[src/rtl/mc_pkg.sv]
// mc_pkg: shared encodings for the multi-cycle control sequencer.
// States, instruction classes, opcode/funct constants and the datapath
// control encodings (ALUOp, RegDst, MemToReg, ExtOp).
package mc_pkg;

  localparam logic [2:0] ST_FETCH  = 3'd0;
  localparam logic [2:0] ST_DECODE = 3'd1;
  localparam logic [2:0] ST_EXE    = 3'd2;
  localparam logic [2:0] ST_MEM    = 3'd3;
  localparam logic [2:0] ST_WB     = 3'd4;

  localparam logic [5:0] OP_RTYPE  = 6'b000000;
  localparam logic [5:0] OP_REGIMM = 6'b000001;
  localparam logic [5:0] OP_J      = 6'b000010;
  localparam logic [5:0] OP_JAL    = 6'b000011;
  localparam logic [5:0] OP_BEQ    = 6'b000100;
  localparam logic [5:0] OP_BNE    = 6'b000101;
  localparam logic [5:0] OP_BLEZ   = 6'b000110;
  localparam logic [5:0] OP_BGTZ   = 6'b000111;
  localparam logic [5:0] OP_ORI    = 6'b001101;
  localparam logic [5:0] OP_LUI    = 6'b001111;
  localparam logic [5:0] OP_LW     = 6'b100011;
  localparam logic [5:0] OP_SW     = 6'b101011;

  localparam logic [5:0] FN_JR     = 6'b001000;
  localparam logic [5:0] FN_JALR   = 6'b001001;
  localparam logic [5:0] FN_ADDU   = 6'b100001;
  localparam logic [5:0] FN_SUBU   = 6'b100011;
  localparam logic [5:0] FN_SLT    = 6'b101010;

  localparam logic [4:0] RT_BLTZ   = 5'b00000;
  localparam logic [4:0] RT_BGEZ   = 5'b00001;

  localparam logic [2:0] ALU_ADD   = 3'b000;
  localparam logic [2:0] ALU_SUB   = 3'b001;
  localparam logic [2:0] ALU_OR    = 3'b010;
  localparam logic [2:0] ALU_SLT   = 3'b011;
  localparam logic [2:0] ALU_FUNCT = 3'b100;
  localparam logic [2:0] ALU_LUI   = 3'b101;

  localparam logic [1:0] RD_RT     = 2'b00;
  localparam logic [1:0] RD_RD     = 2'b01;
  localparam logic [1:0] RD_RA     = 2'b10;

  localparam logic [1:0] M2R_ALU   = 2'b00;
  localparam logic [1:0] M2R_MEM   = 2'b01;
  localparam logic [1:0] M2R_PC4   = 2'b10;

  localparam logic [1:0] EXT_ZERO  = 2'b00;
  localparam logic [1:0] EXT_SIGN  = 2'b01;

  typedef enum logic [3:0] {
    CLS_ILL   = 4'd0,
    CLS_ALU_R = 4'd1,
    CLS_ALU_I = 4'd2,
    CLS_LW    = 4'd3,
    CLS_SW    = 4'd4,
    CLS_BR    = 4'd5,
    CLS_JR    = 4'd6,
    CLS_J     = 4'd7,
    CLS_JAL   = 4'd8
  } cls_e;

  // Decoded instruction: class, link flag (jalr) and the held ALU/Ext fields.
  typedef struct packed {
    cls_e       cls;
    logic       link;
    logic       alu_src;
    logic [2:0] alu_op;
    logic [1:0] ext_op;
  } dec_t;

  localparam dec_t DEC_NONE = '{cls: CLS_ILL, link: 1'b0, alu_src: 1'b0,
                                alu_op: ALU_ADD, ext_op: EXT_ZERO};

  // Classes whose last cycle is DECODE (PC written there).
  function automatic logic ends_in_decode(input cls_e c);
    return (c == CLS_J) || (c == CLS_JAL) || (c == CLS_ILL);
  endfunction

endpackage

[src/rtl/mc_if.sv]
// mc_if: IR fields and memory acknowledge in, datapath strobes out.
// slave = controller side, master = datapath/testbench side.
interface mc_if;
  logic [5:0] Op;
  logic [5:0] Funct;
  logic [4:0] Rt;
  logic       Ack;
  logic       MemReq;
  logic       MemWr;
  logic       IRWr;
  logic       PCWr;
  logic       Branch;
  logic       Jump;
  logic       RegWr;
  logic [1:0] RegDst;
  logic [1:0] MemToReg;
  logic       ALUSrc;
  logic [2:0] ALUOp;
  logic [1:0] ExtOp;
  logic [2:0] State;
  logic       InstrDone;
  logic       IllegalOp;

  modport slave (
    input  Op, Funct, Rt, Ack,
    output MemReq, MemWr, IRWr, PCWr, Branch, Jump, RegWr, RegDst, MemToReg,
           ALUSrc, ALUOp, ExtOp, State, InstrDone, IllegalOp
  );

  modport master (
    output Op, Funct, Rt, Ack,
    input  MemReq, MemWr, IRWr, PCWr, Branch, Jump, RegWr, RegDst, MemToReg,
           ALUSrc, ALUOp, ExtOp, State, InstrDone, IllegalOp
  );
endinterface

[src/rtl/mc_decode.sv]
// mc_decode: combinational Op/Funct/Rt -> instruction class plus the
// ALU operand/op and immediate-extension fields used from EXE onward.
module mc_decode
  import mc_pkg::*;
(
  input  logic [5:0] op,
  input  logic [5:0] funct,
  input  logic [4:0] rt,
  output dec_t       dec
);

  // Classify the instruction; anything unrecognised falls through to ILL.
  always_comb begin
    dec = DEC_NONE;
    case (op)
      OP_RTYPE: begin
        case (funct)
          FN_ADDU, FN_SUBU, FN_SLT: begin
            dec.cls    = CLS_ALU_R;
            dec.alu_op = ALU_FUNCT;
          end
          FN_JR:   dec.cls = CLS_JR;
          FN_JALR: begin
            dec.cls  = CLS_JR;
            dec.link = 1'b1;
          end
          default: dec.cls = CLS_ILL;
        endcase
      end
      OP_REGIMM: begin
        if ((rt == RT_BGEZ) || (rt == RT_BLTZ)) begin
          dec.cls    = CLS_BR;
          dec.alu_op = ALU_SUB;
          dec.ext_op = EXT_SIGN;
        end else begin
          dec.cls = CLS_ILL;
        end
      end
      OP_BEQ, OP_BNE, OP_BLEZ, OP_BGTZ: begin
        dec.cls    = CLS_BR;
        dec.alu_op = ALU_SUB;
        dec.ext_op = EXT_SIGN;
      end
      OP_ORI, OP_LUI: begin
        dec.cls     = CLS_ALU_I;
        dec.alu_src = 1'b1;
        dec.alu_op  = (op == OP_ORI) ? ALU_OR : ALU_LUI;
        dec.ext_op  = EXT_ZERO;
      end
      OP_LW, OP_SW: begin
        dec.cls     = (op == OP_LW) ? CLS_LW : CLS_SW;
        dec.alu_src = 1'b1;
        dec.alu_op  = ALU_ADD;
        dec.ext_op  = EXT_SIGN;
      end
      OP_J:    dec.cls = CLS_J;
      OP_JAL:  dec.cls = CLS_JAL;
      default: dec.cls = CLS_ILL;
    endcase
  end

endmodule

[src/rtl/mc_ctrl.sv]
// mc_ctrl: multi-cycle FETCH/DECODE/EXE/MEM/WB control sequencer.
// Optional feature: MC_CTRL_MEM_WAIT_EN makes FETCH and MEM wait for Ack.
// Outputs are combinational from the state and the class latched at
// DECODE (the live decode is used during DECODE itself), gated to 0
// while Reset is low.
module mc_ctrl
  import mc_pkg::*;
(
  input  logic Clk,
  input  logic Reset,
  mc_if.slave  bus
);

  logic [2:0] state_r;
  logic [2:0] state_nxt_s;
  dec_t       dec_s;
  dec_t       dec_r;
  dec_t       cur_s;
  logic       mem_ok_s;

  logic       mem_req_s, mem_wr_s, ir_wr_s, pc_wr_s, branch_s, jump_s, reg_wr_s;
  logic [1:0] reg_dst_s, mem_to_reg_s, ext_op_s;
  logic       alu_src_s, done_s, ill_s;
  logic [2:0] alu_op_s;

  mc_decode u_decode (
    .op    (bus.Op),
    .funct (bus.Funct),
    .rt    (bus.Rt),
    .dec   (dec_s)
  );

`ifdef MC_CTRL_MEM_WAIT_EN
  assign mem_ok_s = bus.Ack;
`else
  logic ack_unused_s;
  assign ack_unused_s = bus.Ack;
  assign mem_ok_s     = 1'b1;
`endif

  assign cur_s = (state_r == ST_DECODE) ? dec_s : dec_r;

  // Next-state selection from the current state and instruction class.
  always_comb begin
    state_nxt_s = ST_FETCH;
    case (state_r)
      ST_FETCH:  state_nxt_s = mem_ok_s ? ST_DECODE : ST_FETCH;
      ST_DECODE: state_nxt_s = ends_in_decode(cur_s.cls) ? ST_FETCH : ST_EXE;
      ST_EXE: begin
        case (cur_s.cls)
          CLS_BR, CLS_JR: state_nxt_s = ST_FETCH;
          CLS_LW, CLS_SW: state_nxt_s = ST_MEM;
          default:        state_nxt_s = ST_WB;
        endcase
      end
      ST_MEM: begin
        if (!mem_ok_s) begin
          state_nxt_s = ST_MEM;
        end else begin
          state_nxt_s = (cur_s.cls == CLS_SW) ? ST_FETCH : ST_WB;
        end
      end
      ST_WB:   state_nxt_s = ST_FETCH;
      default: state_nxt_s = ST_FETCH;
    endcase
  end

  // State register and class latch (captured on leaving DECODE).
  always_ff @(posedge Clk or negedge Reset) begin
    if (!Reset) begin
      state_r <= ST_FETCH;
      dec_r   <= DEC_NONE;
    end else begin
      state_r <= state_nxt_s;
      if (state_r == ST_DECODE) begin
        dec_r <= dec_s;
      end else begin
        dec_r <= dec_r;
      end
    end
  end

  // Per-state strobe decode; ALU controls held through EXE, MEM and WB.
  always_comb begin
    mem_req_s = 1'b0; mem_wr_s = 1'b0; ir_wr_s = 1'b0; pc_wr_s = 1'b0;
    branch_s = 1'b0; jump_s = 1'b0; reg_wr_s = 1'b0;
    reg_dst_s = RD_RT; mem_to_reg_s = M2R_ALU;
    alu_src_s = 1'b0; alu_op_s = ALU_ADD; ext_op_s = EXT_ZERO;
    done_s = 1'b0; ill_s = 1'b0;
    if ((state_r == ST_EXE) || (state_r == ST_MEM) || (state_r == ST_WB)) begin
      alu_src_s = cur_s.alu_src;
      alu_op_s  = cur_s.alu_op;
      ext_op_s  = cur_s.ext_op;
    end else begin
      alu_src_s = 1'b0;
    end
    case (state_r)
      ST_FETCH: begin
        mem_req_s = 1'b1;
        ir_wr_s   = mem_ok_s;
      end
      ST_DECODE: begin
        case (cur_s.cls)
          CLS_J: begin
            jump_s = 1'b1; pc_wr_s = 1'b1; done_s = 1'b1;
          end
          CLS_JAL: begin
            jump_s = 1'b1; pc_wr_s = 1'b1; done_s = 1'b1;
            reg_wr_s = 1'b1; reg_dst_s = RD_RA; mem_to_reg_s = M2R_PC4;
          end
          CLS_ILL: begin
            pc_wr_s = 1'b1; ill_s = 1'b1; done_s = 1'b1;
          end
          default: done_s = 1'b0;
        endcase
      end
      ST_EXE: begin
        case (cur_s.cls)
          CLS_BR: begin
            branch_s = 1'b1; pc_wr_s = 1'b1; done_s = 1'b1;
          end
          CLS_JR: begin
            jump_s = 1'b1; pc_wr_s = 1'b1; done_s = 1'b1;
            if (cur_s.link) begin
              reg_wr_s = 1'b1; reg_dst_s = RD_RD; mem_to_reg_s = M2R_PC4;
            end else begin
              reg_wr_s = 1'b0;
            end
          end
          default: done_s = 1'b0;
        endcase
      end
      ST_MEM: begin
        mem_req_s = 1'b1;
        if (cur_s.cls == CLS_SW) begin
          mem_wr_s = 1'b1; pc_wr_s = mem_ok_s; done_s = mem_ok_s;
        end else begin
          mem_wr_s = 1'b0;
        end
      end
      ST_WB: begin
        reg_wr_s = 1'b1; pc_wr_s = 1'b1; done_s = 1'b1;
        case (cur_s.cls)
          CLS_LW: begin
            mem_to_reg_s = M2R_MEM; reg_dst_s = RD_RT;
          end
          CLS_ALU_R: reg_dst_s = RD_RD;
          default:   reg_dst_s = RD_RT;
        endcase
      end
      default: done_s = 1'b0;
    endcase
  end

  assign bus.MemReq    = mem_req_s & Reset;
  assign bus.MemWr     = mem_wr_s & Reset;
  assign bus.IRWr      = ir_wr_s & Reset;
  assign bus.PCWr      = pc_wr_s & Reset;
  assign bus.Branch    = branch_s & Reset;
  assign bus.Jump      = jump_s & Reset;
  assign bus.RegWr     = reg_wr_s & Reset;
  assign bus.RegDst    = reg_dst_s & {2{Reset}};
  assign bus.MemToReg  = mem_to_reg_s & {2{Reset}};
  assign bus.ALUSrc    = alu_src_s & Reset;
  assign bus.ALUOp     = alu_op_s & {3{Reset}};
  assign bus.ExtOp     = ext_op_s & {2{Reset}};
  assign bus.State     = state_r & {3{Reset}};
  assign bus.InstrDone = done_s & Reset;
  assign bus.IllegalOp = ill_s & Reset;

endmodule
[src/flat_wrapper.sv]
// flat-port wrapper written by rule: the top's interface ports become plain ports
module mc_ctrl_flat import mc_pkg::*;
  (Clk, Reset, bus_Op, bus_Funct, bus_Rt, bus_Ack, bus_MemReq, bus_MemWr, bus_IRWr, bus_PCWr, bus_Branch, bus_Jump, bus_RegWr, bus_RegDst, bus_MemToReg, bus_ALUSrc, bus_ALUOp, bus_ExtOp, bus_State, bus_InstrDone, bus_IllegalOp);
  mc_if bus_i ();
  input  logic Clk;
  input  logic Reset;
  input wire logic [$bits(bus_i.Op)-1:0] bus_Op;
  input wire logic [$bits(bus_i.Funct)-1:0] bus_Funct;
  input wire logic [$bits(bus_i.Rt)-1:0] bus_Rt;
  input wire logic [$bits(bus_i.Ack)-1:0] bus_Ack;
  output wire logic [$bits(bus_i.MemReq)-1:0] bus_MemReq;
  output wire logic [$bits(bus_i.MemWr)-1:0] bus_MemWr;
  output wire logic [$bits(bus_i.IRWr)-1:0] bus_IRWr;
  output wire logic [$bits(bus_i.PCWr)-1:0] bus_PCWr;
  output wire logic [$bits(bus_i.Branch)-1:0] bus_Branch;
  output wire logic [$bits(bus_i.Jump)-1:0] bus_Jump;
  output wire logic [$bits(bus_i.RegWr)-1:0] bus_RegWr;
  output wire logic [$bits(bus_i.RegDst)-1:0] bus_RegDst;
  output wire logic [$bits(bus_i.MemToReg)-1:0] bus_MemToReg;
  output wire logic [$bits(bus_i.ALUSrc)-1:0] bus_ALUSrc;
  output wire logic [$bits(bus_i.ALUOp)-1:0] bus_ALUOp;
  output wire logic [$bits(bus_i.ExtOp)-1:0] bus_ExtOp;
  output wire logic [$bits(bus_i.State)-1:0] bus_State;
  output wire logic [$bits(bus_i.InstrDone)-1:0] bus_InstrDone;
  output wire logic [$bits(bus_i.IllegalOp)-1:0] bus_IllegalOp;
  assign bus_i.Op = bus_Op;
  assign bus_i.Funct = bus_Funct;
  assign bus_i.Rt = bus_Rt;
  assign bus_i.Ack = bus_Ack;
  assign bus_MemReq = bus_i.MemReq;
  assign bus_MemWr = bus_i.MemWr;
  assign bus_IRWr = bus_i.IRWr;
  assign bus_PCWr = bus_i.PCWr;
  assign bus_Branch = bus_i.Branch;
  assign bus_Jump = bus_i.Jump;
  assign bus_RegWr = bus_i.RegWr;
  assign bus_RegDst = bus_i.RegDst;
  assign bus_MemToReg = bus_i.MemToReg;
  assign bus_ALUSrc = bus_i.ALUSrc;
  assign bus_ALUOp = bus_i.ALUOp;
  assign bus_ExtOp = bus_i.ExtOp;
  assign bus_State = bus_i.State;
  assign bus_InstrDone = bus_i.InstrDone;
  assign bus_IllegalOp = bus_i.IllegalOp;
  mc_ctrl u_core (.Clk(Clk), .Reset(Reset), .bus(bus_i));
endmodule
[config.mk]
export PLATFORM = asap7
export DESIGN_NAME = mc_ctrl_flat
export DESIGN_NICKNAME = d
export VERILOG_FILES = /design/src/rtl/mc_pkg.sv /design/src/rtl/mc_if.sv /design/src/rtl/mc_decode.sv /design/src/rtl/mc_ctrl.sv /design/src/flat_wrapper.sv
export SDC_FILE = /design/constraint.sdc
export NUM_CORES = 1
export LEC_CHECK = 0
export ABC_CLOCK_PERIOD_IN_PS = 325
export BUFFER_PORTS_ARGS = -buffer_cell BUFx3_ASAP7_75t_R
export CORE_UTILIZATION = 28
export CORNER = BC
export DETAILED_ROUTE_END_ITERATION = 6
export MAX_ROUTING_LAYER = M5
export PLACE_DENSITY = 0.62
export SKIP_CTS_REPAIR_TIMING = 1
export SYNTH_ARGS = -nofsm -noshare
export SYNTH_HDL_FRONTEND = slang
export SYNTH_SLANG_ARGS = --single-unit
[constraint.sdc]
# times in ps, capacitances in fF
create_clock -name Clk -period 325 [get_ports Clk]
set_input_delay 16.25 -clock Clk [delete_from_list [all_inputs] [get_ports Clk]]
set_output_delay 16.25 -clock Clk [all_outputs]
set_load 0.5 [all_outputs]
After elaboration in Yosys (flattened, before gate mapping) --
Index checks and enable logic that the tools add are counted.
Cells by class: eq/ne operators 28, add/subtract/negate cells 0, reduce and logical (&&, ||, !) cells 21, magnitude comparators 0, multipliers 0, div/mod/pow operators 0, bitwise operators 14, multiplexer cells 47, shift-type cells 0
Operators by type and width (number):
- 6-bit equality test (second input constant) | 5
- 4-bit one-hot mux with 7 select lines | 1
- 6-bit by 3-bit equality test with 1-bit output (second input constant) | 4
- 6-bit by 4-bit equality test with 1-bit output (second input constant) | 4
- 3-bit one-hot mux with 4 select lines | 2
- 1-bit two-way mux | 22
- 3-bit two-way mux | 7
- 4-bit by 3-bit equality test with 1-bit output (second input constant) | 4
- 2-bit OR reduction | 7
- 6-bit by 2-bit equality test with 1-bit output (second input constant) | 2
- 2-bit two-way mux | 6
- 2-bit one-hot mux with 3 select lines | 2
- 3-bit one-hot mux with 2 select lines | 2
- 11-bit two-way mux | 1
- 1-bit AND | 9
- 4-bit OR reduction | 2
- 2-bit AND | 3
- 3-bit AND | 2
- 3-bit by 2-bit equality test with 1-bit output (second input constant) | 2
- 6-bit by 1-bit equality test with 1-bit output (second input constant) | 1
- 6-bit logical NOT | 1
- 3-bit OR reduction | 2
- 6-bit OR reduction | 1
- 5-bit by 1-bit equality test with 1-bit output (second input constant) | 1
- other kinds (13) | 17
Storage, ports and cells: output and inout bits 22, bits in latches 0, bits in registers 14, word-level logic and storage cells 116, memories 0, bits in writable memories 0, ROM bits 0, input port bits 20

Logic depth before layout (Yosys ltp) --
Gate-level depths: netlist (run 1).
depth after elaboration 10, mapped depth 11, mapped depth without buffers 8

Cells and area by module --
Synthesis (run 1) repeated with hierarchy kept, for this count alone.
Unflattened totals: cell total of the unflattened synthesis 148, area total of the unflattened synthesis 17.481 µm²
By module, submodules not included:
- mc_ctrl | area an instance 13.938 µm², sequential area each 5.307 µm², cells each 107, instances 1
- mc_decode | area an instance 3.543 µm², sequential area each 0.000 µm², cells each 41, instances 1

Worst setup path before layout (run 1) --
OpenSTA, ideal clock, no wires.
path type register to output, start register u_core.state_r[2], end output port bus_PCWr, path slack 48.0 ps, cell stages (with the launch flop) 11, path buffers 2, required time 308.8 ps, arrival 260.7 ps, cells stage by stage DFFASRHQNx1 NAND2x1 NOR2x1 OA21x2 AO32x1 BUFx2 INVx1 XNOR2x2 OA211x2 AO221x1 BUFx2
RTL lines:
- start: declaration | line mc_ctrl.sv:14 | logic [2:0] state_r;
- start signal: assignment | line mc_ctrl.sv:74 | state_r <= state_nxt_s;
- end: declaration | line flat_wrapper.sv:14 | output wire logic [$bits(bus_i.PCWr)-1:0] bus_PCWr;

==> results.yml, run 1 <==
global_routing:
  grt_pass1_vias: 1415
  grt_overflow: 0
  track_usage_pct: 6.59
  grt_start_max_net_pins: 22
  grt_pass1_wl_um: 648
cts:
  insertion_delay_ps: 32
  cts_buffers: 3
  clkSinkCount: 14
  htree_levels: 1
  cts_tree: "built"
  root_buffer: "BUFx2"
  cts.clk_slew.worst_paths_ps: 20
  cts.path.max_buffers: 2
timing:
  fin_skew_ps: 2.57
  finalSetupViolCount: 0
  period_share_pct: 96.8
  max_freq_mhz: 3180
  drv_slew: 0
  setup_tns_ps: 0
  slew_headroom_pct: 84.9
  worst_pin_slew_ps: 48.3
  fin_crit_ps: 315
  rsz0062_at_grt: "false"
  hold_viol: 0
drt:
  dr.pass1.iters: 4
  routed_wl_um: 405
  wl_m4_um: 37
  viasPerCell: 6.12
  drt-wirelength-per-cell_um: 1.65
  drtAntennaViolNets: 0
  drtIter0Drc: 36
  drc: 0
  wl_m3_um: 193
  wl_m2_um: 151
  via_count: 1506
synth:
  synthCells: 135
  synth_cell_types: 37
  synth-adder-area-share_pct: 0.775
  yosys_warnings: 1
  synth-compound-area-share_pct: 20.1
  synth_comb_area_leader: "simple AND/OR/NAND/NOR gates"
  synthesis.area_um2: 16.9
  synth-simple-area-share_pct: 36.9
  synth_seq_cells: 14
  synth-xor-area-share_pct: 1.89
  async_flop_share_pct: 100
  ys_seq_area_share_pct: 31.4
  ys.flop_type: "DFFASRHQNx1"
  avgSynthCellArea_um2: 0.125
floorplanning:
  rows: 28
  io_pins: 42
  die-width_um: 9.78
  core_area_um2: 58.4
  die_area_um2: 95.6
  start_util_pct: 29.0
  die_h_um: 9.78
critical_path:
  reg2reg_from: "u_core.state_r[2]"
  cp.required_ps: 309
  endpoint_kind: "output pin"
  r2r_cells: 7
  startpoint: "u_core.state_r[2]"
  start_kind: "flop"
  cp.buffers_inverters: 2
  crit_family: "compound AO/OA/AOI/OAI gates"
  crit_chain: "NAND2x1 > OR2x2 > AO32x1 > INVx1 > XNOR2x2 > OA211x2 > AO221x1 > BUFx3"
  slowest_stage: "DFFASRHQNx1"
  crit_arrival_ps: 298
  crit_path_max_fanout: 11
  ff2ff_setup_slack_ps: 80
  critical_path_class: "reg2out"
  r2r-end: "u_core.state_r[0]"
  crit_path_max_incr_delay_ps: 56
placed_design:
  hpwl_um: 314
  gp_congestion: 0.553
  port_buffers: 39
cells_and_area:
  area_growth_pct: 33.9
  antenna_cells: 0
  drive_gt1_share_pct: 48.9
  nNetsFinal: 211
  fillerInstances: 317
status:
  status: "complete, no violations"
pwr:
  p_leak_nw: 13.4
  power_density_nw_per_um2: 21300
  power_mw: 0.484
  peakVddDrop_mv: 4.17
flow_run:
  drv_cap: 0
worst_hold_path:
  hp-class: "in2reg"
  min_to: "u_core.dec_r[3]"
  holdPathStages: 3
  min_from: "bus_Op[1]"
[final cells by class]
type / instances / area [µm²] / area share, %
tap: 56 / 1.63 / 7.20
clock buffer: 4 / 0.394 / 1.74
timing repair buffer: 44 / 3.82 / 16.8
inverter: 16 / 0.816 / 3.60
sequential: 14 / 5.31 / 23.4
multi-input combinational: 98 / 10.1 / 44.5
tie: 14 / 0.612 / 2.70
[synthesized netlist by cell type (all sizes together) (2+ instances only)]
cell       number  area [µm²]
AND2           19        1.66
AOI22           2       0.292
OR2             4       0.437
BUF             6       0.671
OAI21           4       0.467
OA21            6       0.612
INV            16       0.816
NAND2           4       0.350
OA211           3       0.350
DFFASRHQN      14        5.31
AO21            5       0.452
AOI21           3       0.350
OR4             7       0.729
AND4            6       0.642
NOR2            3       0.262
AO22            2       0.277
OR3             8       0.758
AO32            2       0.233
AND3           12        1.05
OR5             3       0.350
[registers in the layout, summed over array words and instances, names as in the netlist]
register and cells:
u_core.dec_r 11, u_core.state_r 3
[cells by family after synthesis]
| kind of cell | count (synthesis) |
|---|---|
| simple gates | 66 |
| other cells | 1 |
| compound gates | 29 |
| fa+ha+maj | 1 |
| buf+inv | 22 |
| xor+xnor | 2 |
| flops | 14 |
[metal layers]
| layer | share of wire (%) | global-route usage (%) |
|---|---|---|
| M2 | 37 | 10.9 |
| M3 | 48 | 9.79 |
| M4 | 9.1 | 2.18 |
| M5 | 5.7 | 1.92 |
| M6 | 0 | - |
| M7 | 0 | - |
[worst max-delay path by stage]
stage                 endpoint  slack [ps]  cells past startpoint
3_5_place_dp   bus_MemToReg[1]          45                     10
4_1_cts               bus_PCWr          10                      7
6_report              bus_PCWr          10                      8
5_1_grt               bus_PCWr           2                      8
2_1_floorplan         bus_PCWr          48                     10
3_3_place_gp   bus_MemToReg[1]          45                     10
[per-stage QoR]
step | cells | hold WS [ps] | area (µm²) | worst slack (ps) | utilization [%]
after floorplan | 148 | -0.653 | 17.5 | 48.0 | -
after global placement | 238 | 20.2 | 22.0 | 44.7 | 37.6
after detailed placement | 238 | 19.6 | 22.0 | 45.4 | 37.6
after CTS | 242 | -15.0 | 22.4 | 9.75 | 38.3
after global routing | 246 | 4.46 | 22.7 | 2.04 | 38.8
final | 246 | 4.17 | 22.7 | 10.4 | 38.8
[placed cells by master (no fill, tap or decap), types with 2 or more instances in the layout]
cell type,n
AND2x2,19
AND3x1,12
AND4x1,4
AND4x2,2
AO21x1,4
AO32x1,2
AOI21x1,3
AOI22x1,2
BUFx2,5
BUFx3,42
DFFASRHQNx1,14
INVx1,14
NAND2x1,4
NOR2x1,3
OA211x2,3
OA21x2,6
OAI21x1,4
OR2x2,3
OR3x1,6
OR4x1,6
OR5x1,3
TIEHIx1,14
[worst reg2reg max path: cells and delay by family (launching register included)]
family	cells	stage delay, ps
DFF	1	57
and+or+nand+nor	3	79
AOI/OAI and AO/OA	3	71
buffers and inverters	1	28
[report_power, final]
part           internal, mW  switching [mW]  leakage [nW]
clock                0.0262          0.0225         0.283
sequential           0.0913          0.0143          1.55
combinational         0.161           0.169          11.6
No activity file was read; power rests on OpenSTA's default activity.
==> inputs of run 2 (changes only) <==
--- a/config.mk
+++ b/config.mk
@@ -10,6 +10,7 @@
 export CORE_UTILIZATION = 28
 export CORNER = BC
 export DETAILED_ROUTE_END_ITERATION = 6
+export HOLD_SLACK_MARGIN = 8.0
 export MAX_ROUTING_LAYER = M5
 export PLACE_DENSITY = 0.62
 export SKIP_CTS_REPAIR_TIMING = 1
==> constraint.sdc (replaced) <==
# times in ps, capacitances in fF
create_clock -name Clk -period 325 [get_ports Clk]
set_input_delay 16.25 -clock Clk [delete_from_list [all_inputs] [get_ports Clk]]
set_output_delay 16.25 -clock Clk [all_outputs]
set_load 2 [all_outputs]
==> results.yml, run 2 (same netlist as run 1, synthesis figures left out) <==
floorplanning:
  start_util_pct: 29.0
  die_h_um: 9.78
  core_area_um2: 58.4
  die_area_um2: 95.6
  rows: 28
  die-width_um: 9.78
  io_pins: 42
drt:
  wl_m2_um: 156
  routed_wl_um: 394
  wl_m4_um: 31
  viasPerCell: 5.93
  drt-wirelength-per-cell_um: 1.60
  via_count: 1460
  drc: 0
  drtIter0Drc: 20
  wl_m3_um: 178
  dr.pass1.iters: 3
  drtAntennaViolNets: 0
cells_and_area:
  area_growth_pct: 33.9
  final_common_cell: "BUFx3"
  top_regs: "u_core.dec_r (11), u_core.state_r (3)"
  largest_reg_flops: 11
  fillerInstances: 335
  nNetsFinal: 211
  top_register: "u_core.dec_r"
  antenna_cells: 0
  drive_gt1_share_pct: 48.9
  final_cell_mix: "BUFx3 (41), AND2x2 (19), INVx1 (14), DFFASRHQNx1 (14), TIEHIx1 (14)"
timing:
  max_freq_mhz: 3190
  period_share_pct: 96.5
  setup_tns_ps: 0
  drv_slew: 0
  rsz0062_at_grt: "false"
  fin_skew_ps: 2.63
  slew_headroom_pct: 84.9
  worst_pin_slew_ps: 48.2
  hold_viol: 0
  finalSetupViolCount: 0
  fin_crit_ps: 314
  setup_ws_ps: 11.2
global_routing:
  track_usage_pct: 6.54
  grt_start_max_net_pins: 22
  grt_overflow: 0
  grt_pass1_vias: 1375
  grt_pass1_wl_um: 627
critical_path:
  crit_path_max_incr_delay_ps: 56
  r2r_cells: 7
  cp.required_ps: 309
  start_kind: "flop"
  critical_path_class: "reg2out"
  crit_arrival_ps: 298
  r2r-end: "u_core.state_r[0]"
  crit_family: "compound AO/OA/AOI/OAI gates"
  path_depth: 8
  endpoint_kind: "output pin"
  startpoint: "u_core.state_r[2]"
  ff2ff_setup_slack_ps: 81
  reg2reg_from: "u_core.state_r[2]"
  cp.buffers_inverters: 2
  endpoint: "bus_InstrDone"
  slowest_stage: "DFFASRHQNx1"
  crit_chain: "NAND2x1 > OR2x2 > AO32x1 > INVx1 > XNOR2x2 > OA211x2 > AO221x1 > BUFx3"
  crit_path_max_fanout: 11
pwr:
  p_leak_nw: 13.4
  power_mw: 0.489
  power_density_nw_per_um2: 21600
  peakVddDrop_mv: 5.28
cts:
  insertion_delay_ps: 32
  cts_tree: "built"
  root_buffer: "BUFx2"
  cts.path.max_buffers: 2
  clkSinkCount: 14
  cts_buffers: 3
  htree_levels: 1
  cts.clk_slew.worst_paths_ps: 20
placed_design:
  port_buffers: 39
  hpwl_um: 312
  gp_congestion: 0.551
  pre_cts_ws_ps: 43.7
status:
  status: "complete, no violations"
worst_hold_path:
  hp-class: "in2reg"
  holdPathStages: 4
flow_run:
  drv_cap: 0
==> run 2: changes by cell type in the layout (fill, tap and decap cells not counted) <==
cell   previous run  this run
BUFx2             5         6
BUFx3            42        41
==> run 2: how the worst min path moves through the flow <==
stage	start	end	slack (ps)
final	bus_Funct[0]	u_core.dec_r[6]	8
after global routing	bus_Funct[0]	u_core.dec_r[6]	9
after CTS	Reset	u_core.state_r[1]	-15
after detailed placement	Reset	u_core.state_r[1]	20
after global placement	Reset	u_core.state_r[0]	20
after floorplan	Reset	u_core.dec_r[0]	-0.7
==> run 2: area by class of cell <==
cell class / count / area [µm²] / share of cell area [%]
Timing Repair Buffer: 44 / 3.81 / 16.8
Tap cell: 56 / 1.63 / 7.21
Clock buffer: 4 / 0.394 / 1.74
Multi-Input combinational cell: 98 / 10.1 / 44.5
Tie cell: 14 / 0.612 / 2.70
Sequential cell: 14 / 5.31 / 23.4
Inverter: 16 / 0.816 / 3.60
==> run 2: metal layers <==
layer,up-vias,global-route usage (%),share of wire (%)
M1,576,-,-
M2,765,10.9,40
M3,88,9.72,45
M4,31,1.93,7.9
M5,0,2.01,6.9
M6,0,-,0
M7,-,-,0
==> run 2: power by group <==
part           switching [mW]  internal, mW  leakage, nW
Combinational           0.176         0.159         11.6
Clock                  0.0217        0.0262        0.283
Sequential             0.0145        0.0913         1.55
==> run 2: worst register-to-register path: stages, from the launching register on <==
cell and delay [ps]:
DFFASRHQNx1 56, NAND2x1 21, OR2x2 30, AO32x1 40
INVx1 27, OR3x1 27, AOI21x1 11, OA211x2 21
==> run 2: per-stage QoR <==
step / hold WS, ps / utilization, % / cell area [µm²] / instances
2_1_floorplan: -0.653 / - / 17.5 / 148
4_1_cts: -15.0 / 38.3 / 22.4 / 242
5_1_grt: 9.03 / 38.8 / 22.7 / 246
3_5_place_dp: 20.0 / 37.6 / 22.0 / 238
6_report: 7.96 / 38.8 / 22.7 / 246
3_3_place_gp: 20.2 / 37.6 / 22.0 / 238
